==> src/rtl/apf_wishbone_burst_master.sv <==
// Request-FIFO-fed Wishbone B4 master: single reads, coalesced incrementing write bursts, err/timeout handling.
// Optional define APF_WB_BYTESWAP_EN adds endian_little and byte reversal of write and read data.
module apf_wishbone_burst_master #(
   parameter int unsigned ADDR_W     = 30,
   parameter int unsigned DATA_W     = 32,
   parameter int unsigned FIFO_DEPTH = 8,
   parameter int unsigned MAX_BURST  = 4,
   parameter int unsigned TIMEOUT    = 255
) (
   input  logic                clk_sys,
   input  logic                reset_n,
`ifdef APF_WB_BYTESWAP_EN
   input  logic                endian_little,
`endif
   input  logic                req_valid,
   output logic                req_ready,
   input  logic                req_we,
   input  logic [ADDR_W-1:0]   req_addr,
   input  logic [DATA_W-1:0]   req_data,
   input  logic [ADDR_W-1:0]   base_addr,
   output logic                rsp_valid,
   output logic [DATA_W-1:0]   rsp_data,
   output logic                rsp_err,
   output logic                wr_err,
   input  logic                wr_err_clr,
   output logic                busy,
   output logic [ADDR_W-1:0]   adr,
   output logic [DATA_W-1:0]   dat_w,
   output logic [DATA_W/8-1:0] sel,
   output logic                cyc,
   output logic                stb,
   output logic                we,
   output logic [2:0]          cti,
   output logic [1:0]          bte,
   input  logic                ack,
   input  logic                err,
   input  logic [DATA_W-1:0]   dat_r
);

   localparam int unsigned SEL_W  = DATA_W / 8;
   localparam int unsigned PTR_W  = $clog2(FIFO_DEPTH);
   localparam int unsigned CNT_W  = PTR_W + 1;
   localparam int unsigned BEAT_W = (MAX_BURST > 1) ? $clog2(MAX_BURST) : 1;
   localparam int unsigned TMO_W  = (TIMEOUT > 1) ? $clog2(TIMEOUT + 1) : 1;

   localparam logic [0:0] S_IDLE   = 1'b0;
   localparam logic [0:0] S_ACTIVE = 1'b1;

   localparam logic [2:0] CTI_CLASSIC = 3'b000;
   localparam logic [2:0] CTI_INC     = 3'b010;
   localparam logic [2:0] CTI_END     = 3'b111;

   logic              fifo_we   [FIFO_DEPTH];
   logic [ADDR_W-1:0] fifo_addr [FIFO_DEPTH];
   logic [DATA_W-1:0] fifo_data [FIFO_DEPTH];

   logic [PTR_W-1:0]  wr_ptr, rd_ptr, ptr1, ptr2;
   logic [CNT_W-1:0]  count, count_nxt;
   logic              push, pop, fifo_empty;
   logic [DATA_W-1:0] push_data, rx_data;

   logic [0:0]        state, state_nxt;
   logic              cyc_nxt, stb_nxt, we_nxt;
   logic [ADDR_W-1:0] adr_nxt;
   logic [DATA_W-1:0] dat_w_nxt;
   logic [2:0]        cti_nxt;
   logic [BEAT_W-1:0] beat, beat_nxt;
   logic [TMO_W-1:0]  tmo_cnt, tmo_nxt;
   logic              rsp_valid_nxt, rsp_err_nxt, wr_err_set;
   logic [DATA_W-1:0] rsp_data_nxt;
   logic              term, bus_err, tmo_hit, fail;

`ifdef APF_WB_BYTESWAP_EN
   function automatic logic [DATA_W-1:0] byte_rev(input logic [DATA_W-1:0] d);
      logic [DATA_W-1:0] r;
      r = '0;
      for (int i = 0; i < int'(SEL_W); i++) r[8*i +: 8] = d[DATA_W-8-8*i +: 8];
      return r;
   endfunction

   assign push_data = endian_little ? req_data : byte_rev(req_data);
   assign rx_data   = endian_little ? dat_r : byte_rev(dat_r);
`else
   assign push_data = req_data;
   assign rx_data   = dat_r;
`endif

   // Burst continues only into an already-queued sequential write, within the beat limit.
   function automatic logic [2:0] pick_cti(input logic              we_a,
                                           input logic [ADDR_W-1:0] addr_a,
                                           input logic              have_b,
                                           input logic              we_b,
                                           input logic [ADDR_W-1:0] addr_b,
                                           input logic [BEAT_W-1:0] idx);
      if (we_a && have_b && we_b && (addr_b == addr_a + ADDR_W'(1)) &&
          (32'(idx) + 32'd1 < MAX_BURST))
         return CTI_INC;
      else if (idx != '0)
         return CTI_END;
      return CTI_CLASSIC;
   endfunction

   assign sel        = {SEL_W{1'b1}};
   assign bte        = 2'b00;
   assign push       = req_valid && req_ready;
   assign fifo_empty = (count == '0);
   assign ptr1       = rd_ptr + PTR_W'(1);
   assign ptr2       = rd_ptr + PTR_W'(2);

   assign term    = stb && (ack || err);
   assign bus_err = stb && err;
   assign tmo_hit = stb && !ack && !err && (TIMEOUT != 0) && (tmo_cnt == TMO_W'(TIMEOUT - 1));
   assign fail    = bus_err || tmo_hit;

   // Request FIFO storage
   always_ff @(posedge clk_sys) begin
      if (push) begin
         fifo_we[wr_ptr]   <= req_we;
         fifo_addr[wr_ptr] <= req_addr;
         fifo_data[wr_ptr] <= push_data;
      end
   end

   always_comb begin
      count_nxt = count;
      if (push && !pop)
         count_nxt = count + CNT_W'(1);
      else if (!push && pop)
         count_nxt = count - CNT_W'(1);
   end

   always_ff @(posedge clk_sys or negedge reset_n) begin
      if (!reset_n) begin
         wr_ptr    <= '0;
         rd_ptr    <= '0;
         count     <= '0;
         req_ready <= 1'b1;
         busy      <= 1'b0;
      end else begin
         if (push) wr_ptr <= wr_ptr + PTR_W'(1);
         if (pop)  rd_ptr <= rd_ptr + PTR_W'(1);
         count     <= count_nxt;
         req_ready <= (count_nxt != CNT_W'(FIFO_DEPTH));
         busy      <= cyc_nxt || (count_nxt != '0);
      end
   end

   always_ff @(posedge clk_sys or negedge reset_n) begin
      if (!reset_n) state <= S_IDLE;
      else          state <= state_nxt;
   end

   // Next-state, bus and response decode
   always_comb begin
      state_nxt     = state;
      cyc_nxt       = cyc;
      stb_nxt       = stb;
      we_nxt        = we;
      adr_nxt       = adr;
      dat_w_nxt     = dat_w;
      cti_nxt       = cti;
      beat_nxt      = beat;
      tmo_nxt       = tmo_cnt;
      pop           = 1'b0;
      rsp_valid_nxt = 1'b0;
      rsp_data_nxt  = rsp_data;
      rsp_err_nxt   = rsp_err;
      wr_err_set    = 1'b0;
      case (state)
         S_IDLE: begin
            if (!fifo_empty) begin
               state_nxt = S_ACTIVE;
               cyc_nxt   = 1'b1;
               stb_nxt   = 1'b1;
               we_nxt    = fifo_we[rd_ptr];
               adr_nxt   = fifo_addr[rd_ptr] + base_addr;
               dat_w_nxt = fifo_data[rd_ptr];
               cti_nxt   = pick_cti(fifo_we[rd_ptr], fifo_addr[rd_ptr], count >= CNT_W'(2),
                                    fifo_we[ptr1], fifo_addr[ptr1], '0);
               beat_nxt  = '0;
               tmo_nxt   = '0;
            end
         end
         default: begin
            tmo_nxt = tmo_cnt + TMO_W'(1);
            if (term || tmo_hit) begin
               pop = 1'b1;
               if (!we) begin
                  rsp_valid_nxt = 1'b1;
                  rsp_data_nxt  = rx_data;
                  rsp_err_nxt   = fail;
               end else if (fail) begin
                  wr_err_set = 1'b1;
               end
               if ((cti == CTI_INC) && !fail) begin
                  adr_nxt   = adr + ADDR_W'(1);
                  dat_w_nxt = fifo_data[ptr1];
                  cti_nxt   = pick_cti(fifo_we[ptr1], fifo_addr[ptr1], count >= CNT_W'(3),
                                       fifo_we[ptr2], fifo_addr[ptr2], beat + BEAT_W'(1));
                  beat_nxt  = beat + BEAT_W'(1);
                  tmo_nxt   = '0;
               end else begin
                  state_nxt = S_IDLE;
                  cyc_nxt   = 1'b0;
                  stb_nxt   = 1'b0;
                  we_nxt    = 1'b0;
                  cti_nxt   = CTI_CLASSIC;
               end
            end
         end
      endcase
   end

   always_ff @(posedge clk_sys or negedge reset_n) begin
      if (!reset_n) begin
         cyc     <= 1'b0;
         stb     <= 1'b0;
         we      <= 1'b0;
         adr     <= '0;
         dat_w   <= '0;
         cti     <= CTI_CLASSIC;
         beat    <= '0;
         tmo_cnt <= '0;
      end else begin
         cyc     <= cyc_nxt;
         stb     <= stb_nxt;
         we      <= we_nxt;
         adr     <= adr_nxt;
         dat_w   <= dat_w_nxt;
         cti     <= cti_nxt;
         beat    <= beat_nxt;
         tmo_cnt <= tmo_nxt;
      end
   end

   // Read response pulse and sticky write error (set beats clear)
   always_ff @(posedge clk_sys or negedge reset_n) begin
      if (!reset_n) begin
         rsp_valid <= 1'b0;
         rsp_data  <= '0;
         rsp_err   <= 1'b0;
         wr_err    <= 1'b0;
      end else begin
         rsp_valid <= rsp_valid_nxt;
         rsp_data  <= rsp_data_nxt;
         rsp_err   <= rsp_err_nxt;
         wr_err    <= wr_err_set || (wr_err && !wr_err_clr);
      end
   end

endmodule

==> config.mk <==
export PLATFORM = ihp-sg13g2
export DESIGN_NAME = apf_wishbone_burst_master
export DESIGN_NICKNAME = d
export VERILOG_FILES = /design/src/rtl/apf_wishbone_burst_master.sv
export SDC_FILE = /design/constraint.sdc
export NUM_CORES = 1
export LEC_CHECK = 0
export CAP_MARGIN = 20
export CORE_MARGIN = 25
export CORE_UTILIZATION = 40
export CTS_CLUSTER_DIAMETER = 60
export DETAILED_ROUTE_END_ITERATION = 6
export DONT_BUFFER_PORTS = 1
export PLACE_DENSITY = 0.53
export SYNTH_ARGS = -nofsm -noshare
export SYNTH_HDL_FRONTEND = slang
export SYNTH_SLANG_ARGS = --single-unit
export TNS_END_PERCENT = 1
==> constraint.sdc <==
create_clock -name clk_sys -period 3.15 [get_ports clk_sys]
set_clock_uncertainty 0.2 [all_clocks]
set_input_delay 0.315 -clock clk_sys [delete_from_list [all_inputs] [get_ports clk_sys]]
set_output_delay 0.315 -clock clk_sys [all_outputs]
set_load 0.01 [all_outputs]
==> results of run 1 <==
==> layout make-up <==
class	count	area, sq um
antenna	4	21.77
clock buffer	146	6405
clock inverter	48	326.6
fill	9181	87250
inverter	52	283.0
multi-input combinational	1940	32500
sequential	629	30810
tie	510	3701
timing repair buffer	572	5850
==> sequential cells by signal (all words and copies together), names as in the netlist <==
name / flops
tmo_cnt: 8
wr_ptr: 3
wr_err: 1
cti: 2
dat_w: 32
beat: 2
cyc: 1
state: 1
req_ready: 1
rd_ptr: 3
we: 1
count: 4
rsp_valid: 1
fifo_addr: 240
fifo_we: 8
adr: 30
busy: 1
rsp_err: 1
stb: 1
fifo_data: 256
rsp_data: 32
==> cell usage in the layout (no fill, tap or decap), types with 21 or more instances in the layout <==
master         count
nor2b_1           21
dfrbpq_1         629
a22oi_1           25
inv_1             78
mux4_1           258
buf_8             28
mux2_1           731
o21ai_1          158
dlygate4sd3_1    122
nand4_1           23
and2_1            34
nor3_1            34
buf_1            362
xnor2_1           90
tiehi            508
a21oi_1           56
nand3_1           73
buf_2             50
xor2_1            27
nor2_1            92
a221oi_1          22
nand2_1          168
buf_16           138
nand2b_1          31
==> critical path, cell delays in order (launching register included) <==
cell and delay (ns):
dfrbpq_1 0.20, buf_8 0.09, buf_8 0.08, buf_2 0.13, buf_8 0.10, buf_2 0.14, buf_1 0.18, mux4_1 0.28
nor2b_1 0.08, a21oi_1 0.10, xnor2_1 0.10, o21ai_1 0.07, nand4_1 0.17, or4_1 0.26, nor4_1 0.19, nand4_1 0.16
or4_1 0.24, a21o_1 0.13
==> power by group through the flow <==
stage | clock (mW) | combinational [mW] | sequential [mW]
floorplan | 0 | 6.88 | 16.3
global placement | 0 | 8.18 | 16.9
detailed placement | 0 | 8.30 | 17.1
CTS | 9.56 | 8.55 | 17.0
global route | 9.90 | 9.33 | 17.3
finish | 9.48 | 8.55 | 17.0
==> per-stage QoR <==
stage,setup TNS (ns),hold WS [ns],setup slack [ns],total power [mW],area [sq um]
floorplan,0,0.07180,0.4186,23.14,70950
global placement,0,0.08863,0.1240,25.09,70820
detailed placement,-0.04987,0.09690,-0.02760,25.36,70830
CTS,0,0.000007216,0.02182,35.10,79520
global route,-0.01415,0.007930,-0.006709,36.53,79880
finish,0,0.05287,0.1367,35.02,79900
==> repair_timing <==
item / CTS / global route
setup buffers: 0 / 17
hold buffers: 120 / 2
hold endpoints to repair: 642 / 16
gates cloned: 0 / 0
pin swaps: 0 / 11
resized for setup: 1 / 19
endpoints found under the setup margin: 3 / 16
==> worst min path at each step <==
| stage | slack (ns) | end | start | cells after the start |
|---|---|---|---|---|
| floorplan | 0.07 | tmo_cnt[7]$_DFFE_PN0P_ | tmo_cnt[7]$_DFFE_PN0P_ | 1 |
| global placement | 0.09 | tmo_cnt[3]$_DFFE_PN0P_ | tmo_cnt[3]$_DFFE_PN0P_ | 2 |
| detailed placement | 0.1 | tmo_cnt[3]$_DFFE_PN0P_ | tmo_cnt[3]$_DFFE_PN0P_ | 2 |
| CTS | 0.000007 | adr[14]$_DFFE_PN0P_ | reset_n | 0 |
| global route | 0.008 | adr[6]$_DFFE_PN0P_ | base_addr[6] | 3 |
| finish | 0.05 | adr[12]$_DFFE_PN0P_ | base_addr[12] | 3 |
==> metal layers <==
metal	routed length, um	vias to the layer above	GRT usage
Metal5	28	-	0
Metal1	-	12940	-
Metal3	70770	400	0.1532
Metal2	76650	11920	0.2095
Metal4	2561	8	0.0008869
==> cells by family after synthesis <==
| logic type | share of synthesized area |
|---|---|
| mux | 0.3444 |
| simple gates | 0.07175 |
| buf+inv | 0.05899 |
| other cells | 0.0002158 |
| flops | 0.4581 |
| compound gates | 0.04126 |
| xor+xnor | 0.02525 |
==> summary.md, run 1 <==
| Metric | Value |
|---|---|
| WL final | `150.0 mm` |
| Maximum level of the CTS H-tree | `4` |
| Die H | `460.1 um` |
| RSZ-0062 raised after global routing | `yes` |
| Share of cells above drive strength 1 | `0.06954` |
| Setup crit end kind | `register` |
| FF+latch count, synth | `629` |
| List of most frequent post-synthesis cells | `734 x mux2_1, 629 x dfrbpq_1, 268 x buf_1` |
| Slew headroom | `0.7047` |
| Dominant synthesized flop cell | `dfrbpq_1` |
| Total placed cells including tap cells | `3547` |
| Count leader, synth | `mux2_1` |
| Reg2reg end | `cti[0]$_DFFE_PN0P_` |
| Static Leak | `6046 nW` |
| R2r startpoint | `rd_ptr[0]$_DFFE_PN0P_` |
| Status | `finished, violations left` |
| Hold Vio Cnt, Final | `0` |
| Worst-margin pin slew | `0.7404 ns` |
| Clk buf depth | `3` |
| Number of distinct library cells after synthesis | `38` |
| Peak supply drop | `6.291 mV` |
| Hold Path Class | `in2reg` |
| Sequential share of power | `0.485` |
| Initial antenna violation count | `3` |
| Power share of the combinational group | `0.244` |
| Largest area contributor in the synthesized netlist | `dfrbpq_1` |
| Num CTS Buffers | `116` |
| Vias in the first global route | `26520` |
| Post-DRT Antenna Nets | `0` |
| Post-synthesis sequential area ratio | `0.4581` |
| Worst setup path class | `reg2reg` |
| Core Area | `167200 sq um` |
| Drt pass-1 iters | `5` |
| Switching share of power | `0.2327` |
| Chip Width | `460.1 um` |
| Vias per inst | `6.478` |
| GPL Wtd Cong | `0.5279` |
| Crit path max fanout | `8` |
| Syn Inst Count | `3011` |
| Die ar. | `211700 sq um` |
| Failing checks | `max-fanout violations` |
| Layout Cells excl Fill | `3901` |
| DRC violations left | `0` |
| Int Pwr | `26.86 mW` |
| Fin crit share | `0.9566` |
| Critical path required time | `3.19 ns` |
| Final Max Slew Viols | `0` |
| Synthesized area per cell | `22.34 sq um` |
| Tap cells | `0` |
| Post-synth top area share | `0.4581` |
| Sink Count | `629` |
| Max Fclk | `331.9 MHz` |
| Final critical-path required period | `3.013 ns` |
| P_sw | `8.150 mW` |
| Pin count of the biggest net entering global routing | `85` |
| Row Count | `108` |
| Worst R2R Path Depth | `17` |
| Nets | `3952` |
| Clk pin slew, worst setup/hold paths | `0.02 ns` |
| Synthesized area | `67270 sq um` |
| Final core occ | `0.4780` |
| Later-pin clock latency in the skew report | `0.36 ns` |
| TritonCTS clock tree | `done` |
| Root buf cell | `buf_16` |
| Num ports | `242` |
| Reg-to-reg setup timing slack | `0.14 ns` |
| Clock power frac | `0.271` |
| Global-route usage over all layers | `0.08966` |
| Critical path arrival | `3.06 ns` |
| First-pass GRT wire length | `217.4 mm` |
| Final HPWL DP | `113.1 mm` |
| Yosys warnings | `1` |
| Final setup fails | `0` |
| Max-fanout violation count | `2` |
| P per Cell Area | `438.3 nW/um^2` |
| CP Launch Type | `register` |
| Vias | `25270` |
| Critical path endpoint | `cti[0]$_DFFE_PN0P_` |
| Port bufs | `0` |
| Initial Util | `0.4024` |
| WL per Instance | `38.45 um` |
| MaxCap Viol Count | `0` |
| GR Overflow Total | `0` |
| Area grow syn2layout | `18.78%` |
| Initial DRC Count | `1184` |
| Setup crit start | `rd_ptr[0]$_DFFE_PN0P_` |
| Synth top area cells | `dfrbpq_1 46%, mux2_1 20%, mux4_1 15%, buf_1 2.9%, o21ai_1 2.1%` |
No activity file was read; power rests on OpenSTA's default activity.
==> run 2: changes to the inputs <==
Settings changed: CELL_PAD_IN_SITES_DETAIL_PLACEMENT from default to 1, CELL_PAD_IN_SITES_GLOBAL_PLACEMENT from default to 2, PLACE_DENSITY 0.53 to 0.69.
==> run 2 against run 1 <==
  * The run still ends with max-fanout violations unresolved
  * Total power is 1.8% higher
  * Largest cell class unchanged
  * Core utilization increased by 0.52 points
  * Sequential power about the same
  * Critical endpoint is now adr[29]$_DFFE_PN0P_
  * Clock-buffer cell count is 5 higher
  * Sequential share of layout area shrank 0.41 points
  * Die area unchanged
  * Setup slack lost 0.075 ns
==> summary.md, run 2 (synthesis results as in run 1) <==
| Metric | Value |
|---|---|
| Status | `finished, violations left` |
| Failing checks | `max-fanout violations` |
| Tap cells | `0 (unchanged)` |
| First-pass GRT wire length | `230.1 mm (+5.8%)` |
| Nets | `4028 (+1.9%)` |
| Reg2reg end | `adr[29]$_DFFE_PN0P_` |
| Final HPWL DP | `118.3 mm (+4.6%)` |
| Total placed cells including tap cells | `3605 (+1.6%)` |
| DRC violations left | `0 (unchanged)` |
| WL final | `159.3 mm (+6.2%)` |
| Critical path arrival | `3.13 ns (+0.07 ns)` |
| Root buf cell | `buf_16` |
| Chip Width | `460.1 um (unchanged)` |
| Power share of the combinational group | `0.251 (+0.007)` |
| Share of cells above drive strength 1 | `0.07838 (+0.008836)` |
| TritonCTS clock tree | `done` |
| Reg-to-reg setup timing slack | `0.06 ns (-0.08 ns)` |
| Crit path max fanout | `8 (unchanged)` |
| Core Area | `167200 sq um (unchanged)` |
| Global-route usage over all layers | `0.09504 (+0.005375)` |
| Sequential share of power | `0.478 (-0.007)` |
| Peak supply drop | `6.248 mV (-0.69%)` |
| Vias per inst | `6.442 (-0.55%)` |
| Hold Crit Start | `base_addr[9]` |
| Int Pwr | `27.19 mW (+1.2%)` |
| Cells along the critical path | `buf_8, buf_1, mux4_1, mux2_2, a22oi_1, a221oi_1, buf_4, or2_1, a221oi_1, buf_4, buf_1, or4_1, nand4_1, a22oi_1, nand2b_2, mux2_1, o21ai_1` |
| Power Total | `35.64 mW (+1.8%)` |
| RSZ-0062 raised after global routing | `yes` |
| P_sw | `8.445 mW (+3.6%)` |
| Post-DRT Antenna Nets | `0 (unchanged)` |
| Worst setup path class | `reg2reg` |
| Fin crit share | `0.9806 (+0.02396)` |
| Most common cell after layout, fill and taps aside | `mux2_1` |
| Die ar. | `211700 sq um (unchanged)` |
| Critical path buffers and inverters | `5 (-1)` |
| Final setup fails | `0 (unchanged)` |
| Biggest regs | `fifo_data: 256 flops, fifo_addr: 240 flops` |
| Drt pass-1 iters | `5 (unchanged)` |
| Die H | `460.1 um (unchanged)` |
| Final Max Slew Viols | `0 (unchanged)` |
| Setup crit end kind | `register` |
| Clock power frac | `0.272 (about the same)` |
| Max reg flops | `256 (unchanged)` |
| Initial antenna violation count | `0 (-3)` |
| Layout Cells excl Fill | `3968 (+1.7%)` |
| Vias | `25560 (+1.2%)` |
| Vias in the first global route | `27740 (+4.6%)` |
| Area grow syn2layout | `20.07%` |
| Critical path required time | `3.19 ns (about the same)` |
| P per Cell Area | `441.3 nW/um^2 (+0.69%)` |
| Max Fclk | `323.8 MHz (-2.4%)` |
| Initial DRC Count | `1126 (-4.9%)` |
| Sink Count | `629 (unchanged)` |
| Hold Path Class | `in2reg` |
| Row Count | `108 (unchanged)` |
| Hold Vio Cnt, Final | `0 (unchanged)` |
| Final Cell Area | `80760 sq um (+1.1%)` |
| CP Launch Type | `register` |
| GR Overflow Total | `0 (unchanged)` |
| Switching share of power | `0.2369 (+0.004225)` |
| Worst R2R Path Depth | `17 (unchanged)` |
| Hold Path Sink | `adr[10]$_DFFE_PN0P_` |
| R2r startpoint | `rd_ptr[2]$_DFFE_PN0P_` |
| Num ports | `242 (unchanged)` |
| Clk pin slew, worst setup/hold paths | `0.03 ns (about the same)` |
| Pin count of the biggest net entering global routing | `70 (-18%)` |
| GPL Wtd Cong | `0.5220 (-1.1%)` |
| Setup_tns | `0 ns (unchanged)` |
| Later-pin clock latency in the skew report | `0.37 ns (about the same)` |
| Final critical-path required period | `3.089 ns (+0.07548 ns)` |
| Initial Util | `0.4024 (unchanged)` |
| Most frequent cells in the layout | `729 x mux2_1, 629 x dfrbpq_1, 508 x tiehi, 400 x buf_1, 258 x mux4_1` |
| Hold Path Stages | `4 (+1)` |
| Worst-margin pin slew | `0.7913 ns (+0.05092 ns)` |
| Port bufs | `0 (unchanged)` |
| Static Leak | `5699 nW (-5.7%)` |
| Slowest stage cell, crit path | `dfrbpq_1` |
| Slew headroom | `0.6844 (-0.02031)` |
| Crit path largest cell delay | `0.25 ns (-0.03 ns)` |
| Final hold slack | `0.08837 ns (+0.03550 ns)` |
| Clk buf depth | `3 (unchanged)` |
| Maximum level of the CTS H-tree | `4 (unchanged)` |
| Top delay family on crit path | `buffers and inverters` |
| MaxCap Viol Count | `0 (unchanged)` |
| WL per Instance | `40.16 um (+4.4%)` |
| Max-fanout violation count | `1 (-1)` |
| DP Area | `71350 sq um (+0.74%)` |
| Num CTS Buffers | `116 (unchanged)` |
| Largest reg by FF count | `fifo_data` |
| # diodes | `0 (-4)` |
[run 2: how the worst max path moves through the flow]
| stage | to | start | cells past startpoint | slack, ns |
|---|---|---|---|---|
| global placement | adr[24]$_DFFE_PN0P_ | rd_ptr[2]$_DFFE_PN0P_ | 17 | 0.07 |
| finish | adr[29]$_DFFE_PN0P_ | rd_ptr[2]$_DFFE_PN0P_ | 17 | 0.06 |
| CTS | cti[0]$_DFFE_PN0P_ | rd_ptr[1]$_DFFE_PN0P_ | 16 | 0.007 |
| floorplan | cti[0]$_DFFE_PN0P_ | rd_ptr[0]$_DFFE_PN0P_ | 18 | 0.42 |
| global route | adr[29]$_DFFE_PN0P_ | adr[3]$_DFFE_PN0P_ | 13 | -0.04 |
| detailed placement | cti[0]$_DFFE_PN0P_ | rd_ptr[1]$_DFFE_PN0P_ | 15 | -0.02 |
[run 2: cell type report]
cell class	count	area (sq um)
Inverter	52	283.0
Fill cell	10190	86390
Sequential cell	629	30810
Timing Repair Buffer	648	6633
Clock inverter	38	246.8
Tie cell	510	3701
Multi-Input combinational cell	1940	32520
Clock buffer	151	6566
[run 2: per-layer routing]
layer / global-route usage / routed length, um / vias up
Metal4: 0.0002168 / 1476 / 7
Metal5: 0 / 64 / -
Metal1: - / - / 13050
Metal3: 0.1639 / 75670 / 232
Metal2: 0.2210 / 82140 / 12270
[run 2: power groups by stage]
stage / combinational, mW / sequential [mW] / clock, mW
finish: 8.93 / 17.0 / 9.68
global route: 9.75 / 17.4 / 10.1
CTS: 8.90 / 17.0 / 9.72
detailed placement: 8.60 / 17.1 / 0
global placement: 8.40 / 16.9 / 0
floorplan: 6.88 / 16.3 / 0
[run 2: tightest hold or removal path, cell delays in order]
cell,delay [ns]
nand2_1,0.05
nand2_1,0.07
xnor2_1,0.10
a221oi_1,0.07
[run 2: repair_timing]
action | 4_1_cts | 5_1_grt
setup buffers | 0 | 28
endpoints found under the hold margin | 630 | 0
hold buffers | 128 | 0
setup endpoints to repair | 0 | 13
gates resized for setup | 0 | 35
[run 2: through the flow]
stage,worst slack (ns),utilization
5_1_grt,-0.03618,0.4832
2_1_floorplan,0.4186,-
6_report,0.06124,0.4832
3_5_place_dp,-0.02288,0.4268
4_1_cts,0.007041,0.4801
3_3_place_gp,0.06896,0.4268
==> run 3: changes to the inputs <==
--- a/config.mk
+++ b/config.mk
@@ -15,2 +15,3 @@
 export DONT_BUFFER_PORTS = 1
+export GPL_TIMING_DRIVEN = 0
 export PLACE_DENSITY = 0.69
==> constraint.sdc (replaced) <==
create_clock -name clk_sys -period 3.15 [get_ports clk_sys]
set_clock_uncertainty 0.2 [all_clocks]
set_input_delay 0.1575 -clock clk_sys [delete_from_list [all_inputs] [get_ports clk_sys]]
set_output_delay 0.1575 -clock clk_sys [all_outputs]
set_load 0.01 [all_outputs]
==> run 3 against run 2 <==
  * The run ends with max-fanout violations, negative setup slack unresolved
  * Flip-flop and latch count is the same
  * Clock-buffer cell count rose by 4
  * Critical path type unchanged
  * Largest power group unchanged
  * Clock power rose by 1%
  * Combinational power up 2.4%
  * Routed wire length increased by 24%
  * Setup slack got worse by 0.67 ns
  * Register-to-register slack worse by 0.67 ns
  * Core utilization up 2.5 points
  * Via count grew 5.6%
  * Final area up 5.3%
  * Total power up 0.56%
  * Critical endpoint is now cti[0]$_DFFE_PN0P_
==> summary.md, run 3 (synthesis results as in run 1) <==
| Metric | Value |
|---|---|
| Status | `finished, violations left` |
| Failing checks | `max-fanout violations, negative setup slack` |
| Clk buf depth | `3 (unchanged)` |
| Slew headroom | `0.7758 (+0.09136)` |
| Critical path arrival | `3.82 ns (+0.69 ns)` |
| Initial Util | `0.4024 (unchanged)` |
| DRT Metal2 WL | `96.98 mm (+18%)` |
| Later-pin clock latency in the skew report | `0.37 ns (about the same)` |
| Critical path required time | `3.21 ns (+0.02 ns)` |
| Root buf cell | `buf_16` |
| Share of cells above drive strength 1 | `0.1031 (+0.02469)` |
| WL final | `197.7 mm (+24%)` |
| Num CTS Buffers | `120 (+3.4%)` |
| Core Area | `167200 sq um (unchanged)` |
| Total placed cells including tap cells | `3693 (+2.4%)` |
| Die ar. | `211700 sq um (unchanged)` |
| Initial antenna violation count | `3 (+3)` |
| Worst-margin pin slew | `0.5622 ns (-0.2291 ns)` |
| P_sw | `8.586 mW (+1.7%)` |
| Final setup fails | `15 (+15)` |
| WL per Instance | `47.68 um (+19%)` |
| Routed length on Metal3 | `98.83 mm (+31%)` |
| CP Launch Type | `register` |
| Sink Count | `629 (unchanged)` |
| CP most frequent cell | `buf_1` |
| Final critical-path required period | `3.762 ns (+0.6735 ns)` |
| Power share of the combinational group | `0.255 (+0.004)` |
| Clock power frac | `0.273 (about the same)` |
| Initial DRC Count | `1368 (+21%)` |
| Setup crit end kind | `register` |
| Worst setup path class | `reg2reg` |
| Int Pwr | `27.25 mW (+0.22%)` |
| Largest reg by FF count | `fifo_data` |
| Max reg flops | `256 (unchanged)` |
| Critical path buffers and inverters | `24 (+19)` |
| Post-DRT Antenna Nets | `0 (unchanged)` |
| Chip Width | `460.1 um (unchanged)` |
| Static Leak | `5532 nW (-2.9%)` |
| Maximum level of the CTS H-tree | `4 (unchanged)` |
| Most frequent cells in the layout | `733 x mux2_1, 626 x dfrbpq_1, 508 x tiehi, 424 x buf_1, 258 x mux4_1` |
| Max-fanout violation count | `1 (unchanged)` |
| Sequential share of power | `0.472 (-0.006)` |
| Crit path max fanout | `8 (unchanged)` |
| Area grow syn2layout | `26.40%` |
| Nets | `4203 (+4.3%)` |
| Vias per inst | `6.513 (+1.1%)` |
| Switching share of power | `0.2395 (+0.002593)` |
| Layout Cells excl Fill | `4145 (+4.5%)` |
| Top delay family on crit path | `buffers and inverters` |
| Hold Path Class | `in2reg` |
| Global-route usage over all layers | `0.1181 (+0.02310)` |
| Max Fclk | `265.8 MHz (-18%)` |
| Most common cell after layout, fill and taps aside | `mux2_1` |
| Clk pin slew, worst setup/hold paths | `0.02 ns (about the same)` |
| First-pass GRT wire length | `273.3 mm (+19%)` |
| FILL cells | `9975 (-2.1%)` |
| Vias | `27000 (+5.6%)` |
| Final Max Slew Viols | `0 (unchanged)` |
| RSZ-0062 raised after global routing | `yes` |
| Crit path largest cell delay | `0.26 ns (about the same)` |
| Slowest stage cell, crit path | `or4_1` |
| P per Cell Area | `421.6 nW/um^2 (-4.5%)` |
| TritonCTS clock tree | `done` |
| Power Total | `35.84 mW (+0.56%)` |
| Top sig layer | `Metal5` |
| MaxCap Viol Count | `0 (unchanged)` |
| Port bufs | `0 (unchanged)` |
| Final core occ | `0.5087 (+0.02548)` |
| Metal4 routed wirelength | `1.782 mm (+21%)` |
| Setup_tns | `-2.746 ns (-2.746 ns)` |
| Row Count | `108 (unchanged)` |
| Die H | `460.1 um (unchanged)` |
| Vias in the first global route | `29360 (+5.8%)` |
| GR Overflow Total | `0 (unchanged)` |
| Drt pass-1 iters | `4 (-1)` |
| Pin count of the biggest net entering global routing | `107 (+53%)` |
| Fin crit share | `1.194 (+0.2138)` |
| DRC violations left | `0 (unchanged)` |
| GPL Wtd Cong | `0.5245 (+0.48%)` |
| Worst setup margin | `-0.6122 ns (-0.6735 ns)` |
| Final HPWL DP | `148.2 mm (+25%)` |
| Peak supply drop | `17.61 mV (+180%)` |
| Biggest regs | `fifo_data: 256 flops, fifo_addr: 240 flops` |
| Num ports | `242 (unchanged)` |
| Hold Vio Cnt, Final | `0 (unchanged)` |
| Tap cells | `0 (unchanged)` |
-- run 3: cell count changes in the layout (fill, tap and decap cells not counted), moves of 9 or more --
cell,change
buf_1,+24
buf_16,+50
buf_2,+11
buf_4,+23
buf_8,+31
dlygate4sd3_1,+36
inv_2,-9
-- run 3: what timing repair did --
item | CTS | global route
endpoints found under the hold margin | 686 | 0
setup buffers | 75 | 4
gates resized for setup | 299 | 43
hold buffers | 164 | 0
cloned | 0 | 0
endpoints found under the setup margin | 68 | 58
pin swaps | 14 | 13
-- run 3: layer usage --
| layer | GRT usage | up-vias |
|---|---|---|
| Metal5 | 0 | - |
| Metal4 | 0.0007095 | 10 |
| Metal1 | - | 13440 |
| Metal3 | 0.2146 | 317 |
| Metal2 | 0.2607 | 13240 |
-- run 3: worst min-delay path, delay by kind of cell --
kind | cells | cell delay, ns
AO/OA/AOI/OAI | 2 | 0.12
XOR/XNOR | 1 | 0.10
AND/OR/NAND/NOR | 2 | 0.21
-- run 3: final timing paths --
path	start	end	slack (ns)	cells past startpoint
max reg2reg	rd_ptr[1]$_DFFE_PN0P_	cti[0]$_DFFE_PN0P_	-0.61	34
max	rd_ptr[1]$_DFFE_PN0P_	cti[0]$_DFFE_PN0P_	-0.61	34
min	base_addr[3]	adr[4]$_DFFE_PN0P_	0.06	5
max in group asynchronous	reset_n	tmo_cnt[1]$_DFFE_PN0P_	1.10	6
min in group asynchronous	reset_n	dat_w[29]$_DFFE_PN0P_	0.39	1
min reg2reg	tmo_cnt[3]$_DFFE_PN0P_	tmo_cnt[3]$_DFFE_PN0P_	0.12	2
-- run 3: stage by stage --
step                      hold WS (ns)  worst slack, ns  cell area [sq um]
after detailed placement       0.08919           -4.417              72210
final                          0.06329          -0.6122              85020
after floorplan                0.05451           0.4186              70950
after CTS                     0.007172          -0.5508              84480
after global routing           0.05780          -0.7480              85020
after global placement         0.08758           -1.167              70950
-- run 3: final cells by class --
class / count / area, sq um / share of cell area
clock inverters: 38 / 263.1 / 0.003094
tie cells: 510 / 3701 / 0.04353
diodes: 2 / 10.89 / 0.0001280
clock buffers: 155 / 6639 / 0.07808
repair buffers: 435 / 6340 / 0.07456
inverters: 52 / 283.0 / 0.003329
flip-flops and latches: 629 / 30820 / 0.3625
plain buffers: 384 / 4416 / 0.05194
multi-input cells: 1940 / 32550 / 0.3828
-- run 3: power groups by stage --
stage,Clock (mW),Sequential [mW],Combinational [mW]
finish,9.78,16.9,9.14
global placement,0,16.7,8.33
global route,10.1,17.2,9.86
floorplan,0,16.3,6.88
CTS,9.80,16.9,9.03
detailed placement,0,17.0,8.62
